### src/rtl/spi_pkg.sv
// Shared constants for the SPI responder: FSM state encoding, link mode
// constants and default frame lengths.
package spi_pkg;

  typedef logic [1:0] state_t;

  localparam state_t ST_IDLE         = 2'd0;
  localparam state_t ST_SHIFT        = 2'd1;
  localparam state_t ST_DONE         = 2'd2;
  localparam state_t ST_WAIT_SS_HIGH = 2'd3;

  localparam int SPI_MODE  = 3;
  localparam int MSB_FIRST = 1;

  localparam int DEF_RX_DATA_LEN = 12;
  localparam int DEF_TX_DATA_LEN = 8;
  localparam int DEF_SYNC_STAGES = 2;

endpackage

### src/rtl/spi_slave_if.sv
// Bundles the SPI pins and the local command/response handshake of the
// SPI responder. The slave modport is the responder's view.
interface spi_slave_if
  import spi_pkg::*;
#(
  parameter int RX_DATA_LEN = DEF_RX_DATA_LEN,
  parameter int TX_DATA_LEN = DEF_TX_DATA_LEN
);

  logic                   sck;
  logic                   ss;
  logic                   mosi;
  logic                   miso;
  logic                   miso_oe;
  logic [TX_DATA_LEN-1:0] tx_data;
  logic                   tx_load;
  logic [RX_DATA_LEN-1:0] rx_data;
  logic                   rx_valid;
  logic                   busy;
  logic                   err;

  modport slave (
    input  sck, ss, mosi, tx_data, tx_load,
    output miso, miso_oe, rx_data, rx_valid, busy, err
  );

  modport master (
    output sck, ss, mosi, tx_data, tx_load,
    input  miso, miso_oe, rx_data, rx_valid, busy, err
  );

endinterface

### src/rtl/spi_sync_edge.sv
// Multi-flop synchronizer for one SPI pin plus a one-cycle delayed copy of
// the synchronized level, giving single-cycle rise/fall strobes.
module spi_sync_edge
  import spi_pkg::*;
#(
  parameter int   STAGES  = DEF_SYNC_STAGES,
  parameter logic RST_VAL = 1'b0
) (
  input  logic clk,
  input  logic rst,
  input  logic d,
  output logic level,
  output logic rise,
  output logic fall
);

  logic [STAGES-1:0] chain_r;
  logic              dly_r;

  // Shift the pin through the synchronizer chain and keep a delayed copy.
  always_ff @(posedge clk or posedge rst) begin
    if (rst) begin
      chain_r <= {STAGES{RST_VAL}};
      dly_r   <= RST_VAL;
    end else begin
      chain_r[0] <= d;
      for (int i = 1; i < STAGES; i++) begin
        chain_r[i] <= chain_r[i-1];
      end
      dly_r <= chain_r[STAGES-1];
    end
  end

  assign level = chain_r[STAGES-1];
  assign rise  = chain_r[STAGES-1] & ~dly_r;
  assign fall  = ~chain_r[STAGES-1] & dly_r;

endmodule

### src/rtl/spi_slave.sv
// Mode-3 SPI responder, fully oversampled in the clk domain. Receives an
// RX_DATA_LEN-bit command on mosi and returns a TX_DATA_LEN-bit response on
// miso in the same frame.
module spi_slave
  import spi_pkg::*;
#(
  parameter int RX_DATA_LEN = DEF_RX_DATA_LEN,
  parameter int TX_DATA_LEN = DEF_TX_DATA_LEN,
  parameter int SYNC_STAGES = DEF_SYNC_STAGES
) (
  input logic      clk,
  input logic      rst,
  spi_slave_if.slave bus
);

  localparam int             CW      = $clog2(RX_DATA_LEN + 1);
  localparam logic [CW-1:0]  RX_LIM  = CW'(RX_DATA_LEN);
  localparam logic [CW-1:0]  RX_LAST = CW'(RX_DATA_LEN - 1);
  localparam logic [CW-1:0]  TX_LIM  = CW'(TX_DATA_LEN);

  logic sck_level_unused_s;
  logic sck_rise_s;
  logic sck_fall_s;
  logic ss_level_s;
  logic ss_rise_s;
  logic ss_fall_s;
  logic mosi_s;
  logic mosi_rise_unused_s;
  logic mosi_fall_unused_s;

  state_t                 state_r;
  logic [TX_DATA_LEN-1:0] hold_r;
  logic [TX_DATA_LEN-1:0] tx_shift_r;
  logic [RX_DATA_LEN-1:0] rx_shift_r;
  logic [CW-1:0]          tx_cnt_r;
  logic [CW-1:0]          rx_cnt_r;
  logic                   miso_r;
  logic                   miso_oe_r;
  logic [RX_DATA_LEN-1:0] rx_data_r;
  logic                   rx_valid_r;
  logic                   busy_r;
  logic                   err_r;

  // sck idles high, so its chain resets high to avoid a false fall.
  spi_sync_edge #(.STAGES(SYNC_STAGES), .RST_VAL(1'b1)) u_sck_sync (
    .clk   (clk),
    .rst   (rst),
    .d     (bus.sck),
    .level (sck_level_unused_s),
    .rise  (sck_rise_s),
    .fall  (sck_fall_s)
  );

  // ss resets low so the FSM only leaves WAIT_SS_HIGH once ss is seen high.
  spi_sync_edge #(.STAGES(SYNC_STAGES), .RST_VAL(1'b0)) u_ss_sync (
    .clk   (clk),
    .rst   (rst),
    .d     (bus.ss),
    .level (ss_level_s),
    .rise  (ss_rise_s),
    .fall  (ss_fall_s)
  );

  // mosi uses the same chain depth so it stays aligned with the sck edges.
  spi_sync_edge #(.STAGES(SYNC_STAGES), .RST_VAL(1'b0)) u_mosi_sync (
    .clk   (clk),
    .rst   (rst),
    .d     (bus.mosi),
    .level (mosi_s),
    .rise  (mosi_rise_unused_s),
    .fall  (mosi_fall_unused_s)
  );

  // Response holding register; survives frames so the reply repeats.
  always_ff @(posedge clk or posedge rst) begin
    if (rst) begin
      hold_r <= '0;
    end else if (bus.tx_load) begin
      hold_r <= bus.tx_data;
    end else begin
      hold_r <= hold_r;
    end
  end

  // Frame FSM with its shift registers, saturating counters and outputs.
  always_ff @(posedge clk or posedge rst) begin
    if (rst) begin
      state_r    <= ST_WAIT_SS_HIGH;
      tx_shift_r <= '0;
      rx_shift_r <= '0;
      tx_cnt_r   <= '0;
      rx_cnt_r   <= '0;
      miso_r     <= 1'b0;
      miso_oe_r  <= 1'b0;
      rx_data_r  <= '0;
      rx_valid_r <= 1'b0;
      busy_r     <= 1'b0;
      err_r      <= 1'b0;
    end else begin
      rx_valid_r <= 1'b0;
      err_r      <= 1'b0;
      case (state_r)
        ST_IDLE: begin
          if (ss_fall_s) begin
            tx_shift_r <= hold_r;
            rx_shift_r <= '0;
            tx_cnt_r   <= '0;
            rx_cnt_r   <= '0;
            busy_r     <= 1'b1;
            miso_oe_r  <= 1'b1;
            miso_r     <= 1'b0;
            state_r    <= ST_SHIFT;
          end
        end
        ST_SHIFT: begin
          if (sck_rise_s && (rx_cnt_r == RX_LAST)) begin
            // Completion beats a coincident ss rise.
            rx_shift_r <= {rx_shift_r[RX_DATA_LEN-2:0], mosi_s};
            rx_data_r  <= {rx_shift_r[RX_DATA_LEN-2:0], mosi_s};
            rx_cnt_r   <= RX_LIM;
            rx_valid_r <= 1'b1;
            if (ss_rise_s) begin
              busy_r    <= 1'b0;
              miso_oe_r <= 1'b0;
              miso_r    <= 1'b0;
              state_r   <= ST_IDLE;
            end else begin
              state_r   <= ST_DONE;
            end
          end else if (ss_rise_s) begin
            // Aborted frame: any coincident sck edge is discarded.
            err_r     <= 1'b1;
            busy_r    <= 1'b0;
            miso_oe_r <= 1'b0;
            miso_r    <= 1'b0;
            state_r   <= ST_IDLE;
          end else if (sck_rise_s) begin
            rx_shift_r <= {rx_shift_r[RX_DATA_LEN-2:0], mosi_s};
            if (rx_cnt_r != RX_LIM) begin
              rx_cnt_r <= rx_cnt_r + 1'b1;
            end
          end else if (sck_fall_s) begin
            if (tx_cnt_r == TX_LIM) begin
              miso_r <= 1'b0;
            end else begin
              miso_r     <= tx_shift_r[TX_DATA_LEN-1];
              tx_shift_r <= tx_shift_r << 1;
              tx_cnt_r   <= tx_cnt_r + 1'b1;
            end
          end
        end
        ST_DONE: begin
          if (ss_rise_s) begin
            busy_r    <= 1'b0;
            miso_oe_r <= 1'b0;
            miso_r    <= 1'b0;
            state_r   <= ST_IDLE;
          end
        end
        ST_WAIT_SS_HIGH: begin
          busy_r    <= 1'b0;
          miso_oe_r <= 1'b0;
          miso_r    <= 1'b0;
          if (ss_level_s) begin
            state_r <= ST_IDLE;
          end
        end
        default: begin
          busy_r    <= 1'b0;
          miso_oe_r <= 1'b0;
          miso_r    <= 1'b0;
          state_r   <= ST_WAIT_SS_HIGH;
        end
      endcase
    end
  end

  assign bus.miso     = miso_r;
  assign bus.miso_oe  = miso_oe_r;
  assign bus.rx_data  = rx_data_r;
  assign bus.rx_valid = rx_valid_r;
  assign bus.busy     = busy_r;
  assign bus.err      = err_r;

endmodule

### src/flat_wrapper.sv
// flat-port wrapper written by rule: the top's interface ports become plain ports
module spi_slave_flat import spi_pkg::*;
#(
  parameter int RX_DATA_LEN = DEF_RX_DATA_LEN,
  parameter int TX_DATA_LEN = DEF_TX_DATA_LEN,
  parameter int SYNC_STAGES = DEF_SYNC_STAGES
)
  (clk, rst, bus_sck, bus_ss, bus_mosi, bus_tx_data, bus_tx_load, bus_miso, bus_miso_oe, bus_rx_data, bus_rx_valid, bus_busy, bus_err);
  spi_slave_if #(.RX_DATA_LEN(RX_DATA_LEN), .TX_DATA_LEN(TX_DATA_LEN)) bus_i ();
  input logic clk;
  input logic rst;
  input wire logic [$bits(bus_i.sck)-1:0] bus_sck;
  input wire logic [$bits(bus_i.ss)-1:0] bus_ss;
  input wire logic [$bits(bus_i.mosi)-1:0] bus_mosi;
  input wire logic [$bits(bus_i.tx_data)-1:0] bus_tx_data;
  input wire logic [$bits(bus_i.tx_load)-1:0] bus_tx_load;
  output wire logic [$bits(bus_i.miso)-1:0] bus_miso;
  output wire logic [$bits(bus_i.miso_oe)-1:0] bus_miso_oe;
  output wire logic [$bits(bus_i.rx_data)-1:0] bus_rx_data;
  output wire logic [$bits(bus_i.rx_valid)-1:0] bus_rx_valid;
  output wire logic [$bits(bus_i.busy)-1:0] bus_busy;
  output wire logic [$bits(bus_i.err)-1:0] bus_err;
  assign bus_i.sck = bus_sck;
  assign bus_i.ss = bus_ss;
  assign bus_i.mosi = bus_mosi;
  assign bus_i.tx_data = bus_tx_data;
  assign bus_i.tx_load = bus_tx_load;
  assign bus_miso = bus_i.miso;
  assign bus_miso_oe = bus_i.miso_oe;
  assign bus_rx_data = bus_i.rx_data;
  assign bus_rx_valid = bus_i.rx_valid;
  assign bus_busy = bus_i.busy;
  assign bus_err = bus_i.err;
  spi_slave #(.RX_DATA_LEN(RX_DATA_LEN), .TX_DATA_LEN(TX_DATA_LEN), .SYNC_STAGES(SYNC_STAGES)) u_core (.clk(clk), .rst(rst), .bus(bus_i));
endmodule
### config.mk
export PLATFORM = ihp-sg13g2
export DESIGN_NAME = spi_slave_flat
export DESIGN_NICKNAME = d
export VERILOG_FILES = /design/src/rtl/spi_pkg.sv /design/src/rtl/spi_slave_if.sv /design/src/rtl/spi_sync_edge.sv /design/src/rtl/spi_slave.sv /design/src/flat_wrapper.sv
export SDC_FILE = /design/constraint.sdc
export NUM_CORES = 1
export LEC_CHECK = 0
export BUFFER_PORTS_ARGS = -buffer_cell sg13g2_buf_4
export CAP_MARGIN = 25
export CORE_MARGIN = 20
export CORE_UTILIZATION = 35
export DETAILED_ROUTE_END_ITERATION = 12
export GPL_TIMING_DRIVEN = 0
export SKIP_CTS_REPAIR_TIMING = 1
export SLEW_MARGIN = 20
export SYNTH_ARGS = -nofsm -noshare
export SYNTH_HDL_FRONTEND = slang
export SYNTH_SLANG_ARGS = --single-unit
### constraint.sdc
create_clock -name clk -period 4.6 [get_ports clk]
set_input_delay 0.92 -clock clk [delete_from_list [all_inputs] [get_ports clk]]
set_output_delay 0.92 -clock clk [all_outputs]
set_load 0.03 [all_outputs]
# After elaboration in Yosys (flattened, before gate mapping)
# Cells that the tools add are included.
# totals
ff_bits	61
# classes
eq_ne	19
add_sub_neg	2
reduce_logical	11
bitwise	8
n_mux	46
# op_table
cell	n
8-bit two-way mux	6
11-bit two-way mux	4
4-bit two-way mux	10
11-bit case mux with 2 select lines	1
4-bit case mux with 2 select lines	2
8-bit case mux with 2 select lines	1
1-bit two-way mux	14
2-bit two-way mux	5
2-bit != test (second input constant)	5
4-bit by 1-bit adder with 4-bit output (second input constant)	2
4-bit equality test (second input constant)	2
4-bit != test (second input constant)	2
2-bit case mux with 4 select lines	1
7-bit AND reduction	1
2-bit by 1-bit != test with 1-bit output (second input constant)	3
3-bit by 1-bit != test with 1-bit output (second input constant)	2
2-bit AND reduction	3
5-bit AND reduction	1
1-bit AND	4
2-bit equality test (second input constant)	2
4-bit by 1-bit != test with 1-bit output (second input constant)	1
1-bit inverter	4
1-bit case mux with 4 select lines	1
4-bit AND reduction	1
other kinds (8)	8

# Logic depth before layout (Yosys ltp)
# Gate-level depths: netlist (run 1).
# depth
depth_word	7
ltp_mapped	7

# Modules after synthesis
# From an unflattened synthesis (run 1), not the netlist that was laid out.
# unflattened
cells_unflattened	214
hier_area_um2	4853.4
# by_module_without_submodules
mod	n_inst	cells_per_inst	seq_area_each_um2	area_per_inst_um2
spi_slave	1	194	2596.4	4323.6
spi_sync_edge at u_core.u_mosi_sync ...	2	6	147.0	170.6
spi_sync_edge at u_core.u_sck_sync	1	8	147.0	188.7

# Worst setup path before layout (run 1)
# No wires, ideal clock.
# synth_path
path_kind	input-to-reg
start	input bus_tx_load
end	register u_core.hold_r[0]
setup_slack_ps	3208
setup_ps	122
path_buffers	1
required_ps	4478
path_stages	2
arrival_time_ps	1270
cell_sequence	buf_1 mux2_1
# synth_lines
element	line	text
from (decl)	flat_wrapper.sv:16	input wire logic [$bits(bus_i.tx_load)-1:0] bus_tx_load;
to (signal assigned)	spi_slave.sv:79	hold_r <= bus.tx_data;
to (signal assigned)	spi_slave.sv:81	hold_r <= hold_r;
to (decl)	spi_slave.sv:32	logic [TX_DATA_LEN-1:0] hold_r;
# No word-level cell between the ends.

==> results of run 1 <==
## layout make-up
cell class,instances,share of cell area (%)
clock buffers,17,6.88
inverters,6,0.573
repair buffers,47,9.68
multi-input cells,141,27.7
flip-flops and latches,61,52.5
clock inverters,3,0.287
plain buffers,11,2.36
## worst min-delay path by stage
| stage | cells after the start | slack [ns] | to |
|---|---|---|---|
| global route | 0 | 0.20 | u_core.u_mosi_sync.chain_r[1] |
| detailed placement | 0 | 0.18 | u_core.u_ss_sync.chain_r[1] |
| floorplan | 0 | 0.18 | u_core.u_mosi_sync.chain_r[1] |
| finish | 0 | 0.19 | u_core.u_ss_sync.chain_r[1] |
| global placement | 0 | 0.18 | u_core.u_ss_sync.chain_r[1] |
| CTS | 0 | 0.19 | u_core.u_ss_sync.chain_r[1] |
## kinds of logic (layout without fill, tap and decap cells)
group	after synthesis	in the layout
mux	34	34
simple gates	66	66
buf+inv	17	84
flops	61	61
compound gates	41	41
## sequential cells by signal, summed over array words and instances (netlist names), 2 cells and up
register	flops
u_core.hold_r	8
u_core.tx_cnt_r	4
u_core.tx_shift_r	8
u_core.u_mosi_sync.chain_r	2
u_core.state_r	2
u_core.u_sck_sync.chain_r	2
u_core.bus.rx_data	12
u_core.rx_cnt_r	4
u_core.rx_shift_r	11
u_core.u_ss_sync.chain_r	2
## metal layers
| layer | up-vias | share of wire [%] |
|---|---|---|
| Metal1 | 938 | - |
| Metal2 | 755 | 52 |
| Metal3 | 32 | 46 |
| Metal4 | 0 | 2.0 |
| Metal5 | - | 0 |
## cell usage after synthesis, types with 4 or more instances
cell,count
a21oi_1,6
a22oi_1,4
and2_1,4
buf_1,4
buf_4,5
dfrbpq_1,61
inv_1,6
mux2_1,34
nand2_1,29
nand2b_1,9
nand3_1,4
nor2_1,7
o21ai_1,26
## report_power, final
part	internal, mW	total (mW)	switching (mW)
registers	0.799	0.829	0.0304
clock network	0.263	0.408	0.144
logic	0.0692	0.130	0.0608
## critical path, delay by kind of cell (launching register included)
kind,cells,cell delay (ns)
flip-flops,1,0.22
buffers and inverters,2,0.19
## per-stage QoR
step	hold slack, ns	util (%)
final	0.191	43.2
after global routing	0.199	43.2
after CTS	0.191	43.2
after detailed placement	0.184	40.1
after global placement	0.185	39.1
after floorplan	0.184	-
==> results.md, run 1 <==
- Final nets: ~300
- Die area: 24400 µm²
- Pre-antenna DRT Iters: 4
- Worst-Skew Late Latency: approximately 0.33 ns
- Worst path cell trace: buf_1 -> buf_4
- Critical Path Max Stage Delay: ~0.22 ns
- Final wirelength: roughly 7 mm
- Leading area contributor after synthesis: dfrbpq_1
- Syn avg cell area: 21.6 µm²
- Number of max-fanout violations in the final report: 1
- Failing checks: max-fanout violations
- R2R depth: 8
- GR Util Metal3: 6.97%
- Max Clock Freq: 601 MHz
- Max IR drop VDD: 6.27 mV
- Vias/cell: 6.03
- Critical Path End Type: output pin
- Final Hold Fails: 0
- FF+latch count, synth: ~60
- DRC errors left: 0
- P_leak: between 500 and 600 nW
- Register area share after synthesis: 63.1%
- Metal2 Routed Length: 3.68 mm
- Wirelength per Cell: ~25 µm
- Slowest stage cell, crit path: dfrbpq_1
- Metal3 WL: ~3.2 mm
- Power Total: about 1.4 mW
- Clock tree sinks: 61
- Input/output buffers: 29
- Fin Setup TNS: 0 ns
- Max FO, Critical Path: 5
- Root Driver: buf_4
- Initial antenna violation count: 0
- Core Box Area: 13200 µm²
- Place WS: roughly 2.7 ns
- FF/Latch Area: 2990 µm²
- R2R setup slack: between 3 and 4 ns
- CTS Buf Count: 17
- Crit path kind: reg -> out
- Hold Crit Start: u_core.u_ss_sync.chain_r[0]
- Final antenna diode count: 0
- Die Wd: about 160 µm
- DP HPWL: 5.33 mm
- Metal4 Track Usage GR: 0%
- Max clock buf depth: 2
- CP Capture Point: bus_miso_oe
- Synth Cell Area: 4740 µm²
- Worst Setup SP: u_core.bus.busy
- Multiplexer share of the synthesized area: 13.0%
- Grt Metal2 use: 11.2%
- Relative slew slack: 90.2%
- Final worst slack: 2.94 ns
- GPL Wtd Cong: roughly 0.48
- First-pass GRT wire length: ~12 mm
- Yosys top cell area share: a little over three fifths
- N_taps: 0
- Fin crit period: 1.66 ns
- Share of layout cells above drive strength 1: 20.6%
- FF-to-FF Start: u_core.state_r[1]
- Mapped Nets: 233
- Xor-xnor portion of the synthesized cell area: 0%
- Fill cell count: 771
- Design Area, Final: 5700 µm²
- Depth of the CTS H-tree: 4
- Synth Warn #: 1
- Area grow syn2layout: 20.3%
- HP Class: reg -> reg
- Crit share post-route: 36.2%
- Vias in the first global route: 1882
- Initial core utilization: 36.0%
- CTS tree: done
- Top Ports: 31
- Final non-filler cell total: 286
- Die Ht: 156 µm
- Final ANT Viol Nets: 0
- Reg-to-reg critical path endpoint: u_core.bus.rx_data[1]
- Final count of pins violating max slew: 0
- Grt ovf: 0
- Final setup fails: 0
- Worst EP arrival: 0.74 ns
- Slew of the pin with the lowest slew margin: 0.246 ns
- Cell Pwr Density: ~240 nW/µm²
- MaxCap Viol Count: 0
- DR WL Metal4: around 140 µm
- Largest net degree at the start of global routing: 17
- Worst-path clk slew: 0.03 ns
- Vias: 1725
- Most frequent cells in the layout: 61 x dfrbpq_1, 35 x buf_4, 34 x mux2_1
- Total track usage: roughly 4.4%
- Unrepaired setup endpoints after global routing: false
- Multi-input logic area: roughly 1600 µm²
- Gr busiest metal: Metal2
- Iter 0 DRT Violations: 75
- Synth Instances: 219
- Simple-Gate Fraction of Synth Area: 11.9%
- Status: complete, but fails checks
- Startpoint types: flop
- Placed inst area: 5290 µm²
- Most common cell after layout, fill and taps aside: dfrbpq_1
- Site row count: 30
- Synth Flop Type: dfrbpq_1
- Largest family of logic cells by synthesized area: multiplexers
- Synth top area cells: dfrbpq_1 63%, mux2_1 13%, o21ai_1 5.0%
- Layout Skew: 0.00497 ns
- Post-synthesis compound-gate area fraction: 8.46%
- Netlist cell types: 26
- Placed cells: 266
- Worst EP required: around 3.7 ns
Note: power is estimated with default switching activity, not from simulation.
==> run 2, diff against run 1 <==
==> constraint.sdc (replaced) <==
create_clock -name clk -period 1.61 [get_ports clk]
set_input_delay 0.322 -clock clk [delete_from_list [all_inputs] [get_ports clk]]
set_output_delay 0.322 -clock clk [all_outputs]
set_load 0.03 [all_outputs]
==> results.md, run 2 (synthesis gave the netlist of run 1 again) <==
- Iter 0 DRT Violations: 65 (-13%)
- Worst path cell trace: buf_4 -> buf_1 -> nand2b_2 -> nor2_1 -> a21oi_2 -> buf_4 -> buf_1 -> mux2_1
- Total track usage: 4.41% (unchanged)
- Die Ht: 156 µm (unchanged)
- Top Ports: 31 (unchanged)
- Most common cell after layout, fill and taps aside: dfrbpq_1
- Worst EP required: 1.82 ns (-1.86 ns)
- Final worst slack: 0.142 ns (-2.79 ns)
- Switching power total: 0.672 mW (+190%)
- Fill cell count: 772 (+0.13%)
- Relative slew slack: 90.3% (about the same)
- R2R setup slack: 0.14 ns (-2.97 ns)
- Placed cells: 266 (unchanged)
- HP Class: in -> reg
- Largest net degree at the start of global routing: 17 (unchanged)
- Max reg flops: 12 (unchanged)
- Max Clock Freq: between 600 and 700 MHz
- Placed inst area: 5290 µm² (unchanged)
- Vias: 1738 (+0.75%)
- Worst EP arrival: 1.68 ns (+0.94 ns)
- Pint: 3.23 mW (+190%)
- Critical Path Max Stage Delay: 0.20 ns (-0.02 ns)
- Slew of the pin with the lowest slew margin: 0.244 ns (-0.00212 ns)
- R2R depth: 8 (unchanged)
- Final antenna diode count: 0 (unchanged)
- Max IR drop VDD: 17.8 mV (+180%)
- Place WS: 0.111 ns (-2.59 ns)
- CTS tree: done
- Final nets: 299 (unchanged)
- DP HPWL: 5.33 mm (unchanged)
- Final Hold Slack: 0.0807 ns (-0.110 ns)
- Cell Pwr Density: 685 nW/µm² (+190%)
- Worst-path clk slew: 0.03 ns (about the same)
- GPL Wtd Cong: 0.485 (unchanged)
- Vias/cell: 6.08 (+0.75%)
- Startpoint types: flop
- Area grow syn2layout: 20.3% (about the same)
- Final wirelength: 7.05 mm (+0.16%)
- MaxCap Viol Count: 0 (unchanged)
- Sw frac: 17.2% (about the same)
- DRC errors left: 0 (unchanged)
- Layout Skew: 0.00463 ns (-0.000340 ns)
- CTS Buf Count: 17 (unchanged)
- Pre-antenna DRT Iters: 4 (unchanged)
- Max FO, Critical Path: 8 (+3)
- Hold path depth: 1 (+1)
- Sequential Power Share: 60.7% (about the same)
- P_leak: 508 nW (about the same)
- Depth of the CTS H-tree: 4 (unchanged)
- Failing checks: max-fanout violations
- Fin crit period: 1.47 ns
- Max clock buf depth: 2 (unchanged)
- CP Buf/Inv Count: 4 (+2)
- Crit path max-delay family: buffers and inverters
- Final count of pins violating max slew: 0 (unchanged)
- Core Box Area: 13200 µm² (unchanged)
- CP Depth: 8 (+6)
- Clock network power share: 29.8% (about the same)
- Comb power frac: 9.5% (about the same)
- Status: complete, but fails checks
- Wirelength per Cell: 24.6 µm (+0.16%)
- Unrepaired setup endpoints after global routing: false
- Crit path kind: reg -> reg
- Critical Path End Type: flop
- Layout Utilization: 43.3% (about the same)
- Vias in the first global route: 1882 (unchanged)
- Crit share post-route: 91.2%
- Number of max-fanout violations in the final report: 1 (unchanged)
- Input/output buffers: 29 (unchanged)
- Initial core utilization: 36.0% (unchanged)
- Final ANT Viol Nets: 0 (unchanged)
- Worst-Skew Late Latency: 0.33 ns (about the same)
- Final non-filler cell total: 286 (unchanged)
- Die area: 24400 µm² (unchanged)
- N_taps: 0 (unchanged)
- First-pass GRT wire length: 11.7 mm (unchanged)
- Most frequent cells in the layout: 61 x dfrbpq_1, 35 x buf_4, 34 x mux2_1
- Die Wd: 156 µm (unchanged)
- Final setup fails: 0 (unchanged)
- Share of layout cells above drive strength 1: 21.0% (+0.35 points)
- Site row count: 30 (unchanged)
- Initial antenna violation count: 0 (unchanged)
- Grt ovf: 0 (unchanged)
- Clock tree sinks: 61 (unchanged)
- Slowest stage cell, crit path: mux2_1
- Root Driver: buf_4
- Final Hold Fails: 0 (unchanged)
- Design Area, Final: 5700 µm² (about the same)
## run 2: cell count changes in the layout (fill, tap and decap cells not counted)
cell	delta
buf_2	+1
buf_1	-1
## run 2: worst paths after layout
| path | startpoint | end |
|---|---|---|
| setup / recovery | u_core.state_r[0] | u_core.tx_shift_r[1] |
| hold / removal | bus_mosi | u_core.u_mosi_sync.chain_r[0] |
| setup reg to reg | u_core.state_r[0] | u_core.tx_shift_r[1] |
| hold reg to reg | u_core.u_ss_sync.chain_r[0] | u_core.u_ss_sync.chain_r[1] |
| max in group asynchronous | rst | u_core.bus.rx_data[6] |
| min in group asynchronous | rst | u_core.rx_shift_r[5] |
## run 2: area by class of cell
cell class              count  area, µm²  area share (%)
clock inverters             3       16.3           0.287
multi-input cells         141       1580            27.7
plain buffers              11        134            2.36
clock buffers              17        392            6.88
repair buffers             47        553            9.71
flip-flops and latches     61       2990            52.5
inverters                   6       32.7           0.573
## run 2: through the flow
stage | total power, mW | TNS (ns)
finish | 3.91 | 0
global route | 4.05 | 0
CTS | 3.94 | 0
detailed placement | 2.77 | 0
global placement | 2.74 | -25.99
floorplan | 2.64 | 0
## run 2: layer usage
| metal | wire length (µm) | vias up | global-route usage, % |
|---|---|---|---|
| Metal5 | 0 | - | 0 |
| Metal4 | 167 | 0 | 0 |
| Metal3 | 3210 | 33 | 6.97 |
| Metal2 | 3660 | 765 | 11.2 |
| Metal1 | - | 940 | - |
## run 2: power by group through the flow
stage	sequential (mW)	combinational, mW	clock (mW)
floorplan	2.37	0.266	0
CTS	2.37	0.377	1.19
detailed placement	2.39	0.376	0
finish	2.37	0.372	1.16
global route	2.39	0.412	1.25
global placement	2.39	0.351	0
## run 2: worst register-to-register path, stage delays in order (launching register included)
cell and delay (ns):
dfrbpq_1 0.17, buf_4 0.08, buf_1 0.15, nand2b_2 0.17
nor2_1 0.08, a21oi_2 0.16, buf_4 0.14, buf_1 0.19
mux2_1 0.20
